**config.mk**
```make
export PLATFORM = asap7
export DESIGN_NAME = thread_pc_bank
export DESIGN_NICKNAME = d
export VERILOG_FILES = /design/src/rtl/thread_pc_bank.sv
export SDC_FILE = /design/constraint.sdc
export NUM_CORES = 1
export LEC_CHECK = 0
export BUFFER_PORTS_ARGS = -buffer_cell BUFx4_ASAP7_75t_R
export CAP_MARGIN = 20
export CORE_UTILIZATION = 58
export CORNER = WC
export DETAILED_ROUTE_END_ITERATION = 12
export PLACE_DENSITY = 0.9
export SLEW_MARGIN = 30
export SYNTH_ARGS = -nofsm -noshare
export SYNTH_HDL_FRONTEND = slang
export SYNTH_SLANG_ARGS = --single-unit
```
**constraint.sdc**
```tcl
# times in ps, capacitances in fF
create_clock -name clk -period 610 [get_ports clk]
set_clock_uncertainty 10 [all_clocks]
set_input_delay 30.5 -clock clk [delete_from_list [all_inputs] [get_ports clk]]
set_output_delay 30.5 -clock clk [all_outputs]
set_load 2 [all_outputs]
```
**src/rtl/thread_pc_bank.sv**
```systemverilog
// Per-thread program counter bank for a 4-thread barrel core: issues the selected thread's PC
// toward fetch each cycle and applies redirects, halts and restart. Optional macro: THREAD_PC_ISSUE_CNT_EN.
module thread_pc_bank #(
   parameter int PC_W          = 9,
   parameter int RESET_PC      = 0,
   parameter int THREAD_STRIDE = 64
) (
   input  logic            clk,
   input  logic            rst,
   input  logic            enable,
   input  logic [1:0]      thread_in,
   input  logic            branch_valid,
   input  logic [1:0]      branch_thread,
   input  logic [PC_W-1:0] branch_target,
   input  logic            halt_valid,
   input  logic [1:0]      halt_thread,
   input  logic            start,
`ifdef THREAD_PC_ISSUE_CNT_EN
   input  logic [1:0]      cnt_sel,
   output logic [15:0]     issue_cnt,
`endif
   output logic [PC_W-1:0] pc_out,
   output logic [1:0]      pc_thread,
   output logic            pc_valid,
   output logic            all_halted
);

   typedef enum logic {RUN = 1'b0, HALTED = 1'b1} thr_state_t;

   thr_state_t      state [4];
   logic [PC_W-1:0] pc    [4];
   logic            issue;
   logic [3:0]      halted_nxt;

   function automatic logic [PC_W-1:0] rst_pc(input int i);
      rst_pc = PC_W'(RESET_PC + i * THREAD_STRIDE);
   endfunction

   // A halt requested on the issuing thread does not suppress this cycle's issue.
   always_comb begin
      issue = enable && (state[thread_in] == RUN) && !start;
      halted_nxt = '0;
      for (int i = 0; i < 4; i++)
         halted_nxt[i] = (state[i] == HALTED) || (halt_valid && (halt_thread == 2'(i)));
   end

`ifdef THREAD_PC_ISSUE_CNT_EN
   logic [15:0] cnt [4];
   assign issue_cnt = cnt[cnt_sel];
`endif

   always_ff @(posedge clk or posedge rst) begin
      if (rst) begin
         for (int i = 0; i < 4; i++) begin
            pc[i]    <= rst_pc(i);
            state[i] <= RUN;
`ifdef THREAD_PC_ISSUE_CNT_EN
            cnt[i]   <= '0;
`endif
         end
         pc_out     <= '0;
         pc_thread  <= '0;
         pc_valid   <= 1'b0;
         all_halted <= 1'b0;
      end else begin
         pc_out    <= pc[thread_in];
         pc_thread <= thread_in;
         pc_valid  <= issue;
         if (start) begin
            for (int i = 0; i < 4; i++) begin
               pc[i]    <= rst_pc(i);
               state[i] <= RUN;
`ifdef THREAD_PC_ISSUE_CNT_EN
               cnt[i]   <= '0;
`endif
            end
            all_halted <= 1'b0;
         end else begin
            // A redirect overrides the issue increment on the same thread.
            for (int i = 0; i < 4; i++) begin
               if (branch_valid && (branch_thread == 2'(i)))
                  pc[i] <= branch_target;
               else if (issue && (thread_in == 2'(i)))
                  pc[i] <= pc[i] + PC_W'(1);
               state[i] <= halted_nxt[i] ? HALTED : RUN;
`ifdef THREAD_PC_ISSUE_CNT_EN
               if (issue && (thread_in == 2'(i)))
                  cnt[i] <= cnt[i] + 16'd1;
`endif
            end
            all_halted <= &halted_nxt;
         end
      end
   end

endmodule

```
==> impl_metrics.toml <==
[cells_and_area]
antenna_cells = 0
nNetsFinal = 520
finalNonFillerCells = 567
final_layout_size_suffix_gt1_share_pct = 25.7
area_growth_pct = 14.1
nFillCells = 434
final_cell_mix = "INVx1 (54), DFFASRHQNx1 (53), TIEHIx1 (53), AO21x1 (43)"
layout_commonest_cell = "INVx1"
final_core_util_pct = 69.2

[setup_path]
crit_top_cell = "OR4x1"
regToRegStartpoint = "pc[9]$_DFFE_PP0P_"
worst_ep_arrival_time_ps = 530
r2r_setup_slack_ps = 139
crit_path_end_kind = "flip-flop"
reg2regPathDepth = 5
worst_path_max_delay_cell = "DFFASRHQNx1"
path_max_fanout = 8
worstPathCellList = "OR4x1 -> OR4x1 -> OR3x1 -> XOR2x2 -> AO21x1"
r2r_end = "pc[17]$_DFFE_PP0P_"
critPathKind = "flip-flop to flip-flop"
cpPeakStageDelay_ps = 146
startpoint_type = "flip-flop"
required_ps = 669

[synthesis]
synthCells = 417
synth_ff_type = "DFFASRHQNx1"
synthesis.area_um2 = 52.7
yosysSeqAreaShare_pct = 38.2
synth_async_sr_flop_share_pct = 100
synth.distinct_cells = 37
yosys_warnings = 1
synth-seq-cells = 53
avgSynthCellArea_um2 = 0.126

[global_routing]
grt_pass1_vias = 3876
grt_pass1_wl_um = 1870
use_m4_pct = 2.54
busiest_layer = "M2"
grt_use_m3_pct = 22.7
use_m2_pct = 24.0
gr-total-overflow = 0
grt_start_max_net_pins = 30
grtUsageTotal_pct = 10.7

[placed_design]
place.gp.congestion = 0.647
dp_hpwl_um = 825
dp_cells = 536
portBuffers = 33
pre_cts_slack_ps = 148

[clock_tree]
cts_buffers = 5
postCtsHoldBufs = 23
post_cts_resized = 0
cts_buffer_depth = 2
worstSkewPairLatency_ps = 88
cts_tree = "done"
clock-sinks = 53
htreeDepth = 2
postCtsSetupBuffers = 0
cts_root_buf = "BUFx2"
clk_pin_slew_ps = 69

[timing]
clock.fmax_mhz = 2120
hold_viol_final = 0
holdWs_ps = 2.53
finalSetupViolations = 0
tns_ps = 0
rsz0062_at_grt = "no"
slew_violations = 0
period_needed_ps = 471
relSlewSlack_pct = 39.1
finalCritPeriodShare_pct = 77.2
layout_setup_ws_ps = 139
worstMarginPinSlew_ps = 195

[floorplan]
die_w_um = 11.5
start_util_pct = 60.7
die_height_um = 11.5
num_rows = 34
core-area_um2 = 86.8
ioPinCount = 34
dieArea_um2 = 133

[power]
p_leak_uw = 0.605
power_density_mw_per_mm2 = 2290
vdd.ir_drop.worst_v = 0.000937

[hold_path]
hp-class = "primary input to flip-flop"
min_path_cells = 4
holdPathEnd = "pc[13]$_DFFE_PP0P_"
holdCritStartpoint = "branch_target[4]"

[route]
first_pass_iters = 4
postRouteAntennaNets = 0
drcViolationCount = 0
vias_per_cell = 7.67
drtIter0Drc = 124
vias = 4347
finalWirelength_um = 1170
wire_per_inst_um = 2.06

[outcome]
outcome = "complete, no violations"

[job]
drv_cap = 0
-- cells in the mapped netlist (2+ instances only) --
library cell	number	area share [%]
NOR3x1	2	0.61
OR3x1	33	5.5
OA211x2	17	3.8
INVx1	55	4.6
AND2x2	11	1.8
DFFASRHQNx1	53	38
NAND2x1	24	4.0
OR2x2	8	1.3
OAI21x1	13	2.9
AO32x1	17	3.8
AND3x1	19	3.2
AO21x1	43	7.1
NOR2x1	21	3.5
BUFx3	3	0.50
XNOR2x2	2	0.61
AOI21x1	7	1.6
OR4x1	12	2.3
OA21x2	12	2.3
AO33x2	2	0.55
AO22x1	4	1.0
AND4x1	8	1.6
BUFx2	33	4.6
AND5x1	4	0.89
-- routing by layer --
metal  vias up  wire, um  share of wire (%)
M7           -         0                  0
M6           0         0                  0
M2        2288       350                 30
M5           0        40                3.4
M4          46       166                 14
M3         443       611                 52
M1        1570         -                  -
-- layout make-up --
class	count	area [um^2]	area share, %
inverter	55	2.42	4.03
multi-input combinational	271	27.3	45.5
tie	53	2.32	3.86
sequential	53	20.1	33.4
tap	68	1.98	3.30
timing repair buffer	60	5.34	8.88
clock buffer	7	0.612	1.02
-- worst max-delay path by stage --
stage | startpoint | end
floorplan | pc[27]$_DFFE_PP0P_ | pc[35]$_DFFE_PP0P_
global placement | pc[9]$_DFFE_PP0P_ | pc[17]$_DFFE_PP0P_
detailed placement | pc[9]$_DFFE_PP0P_ | pc[17]$_DFFE_PP0P_
CTS | pc[9]$_DFFE_PP0P_ | pc[17]$_DFFE_PP0P_
global route | pc[9]$_DFFE_PP0P_ | pc[17]$_DFFE_PP0P_
finish | pc[9]$_DFFE_PP0P_ | pc[17]$_DFFE_PP0P_
-- stage by stage --
stage	total power, uW	area (um^2)
floorplan	91.7	54.9
global placement	99.8	57.7
detailed placement	100	57.7
CTS	136	60.0
global route	141	60.1
finish	137	60.1
-- sequential cells by signal, summed over array words and instances, names as in the netlist --
signal,cells
pc,36
pc_out,9
state,4
pc_thread,2
all_halted,1
pc_valid,1
-- where the power goes --
part	switching [uW]	total [uW]	internal, uW
sequential	5.00	62.1	57.0
clock	23.7	35.8	12.2
combinational	21.2	39.5	17.7
-- worst max-delay path, delay by kind of cell (launching register included) --
kind                      cells  cell delay (ps)
DFF                           1              146
and+or+nand+nor               3              217
xor gates and xnor gates      1               52
AOI/OAI and AO/OA             1               27
-- logic make-up (layout without fill, tap and decap cells) --
logic type      after synthesis  in the layout  share of synthesized area (%)
other cells                   1             53                         0.0831
flops                        53             53                           38.2
compound gates              120            120                           24.8
simple gates                148            148                           26.1
buf+inv                      92            122                           9.91
xor+xnor                      3              3                          0.914
(Power assumes the default switching activity.)
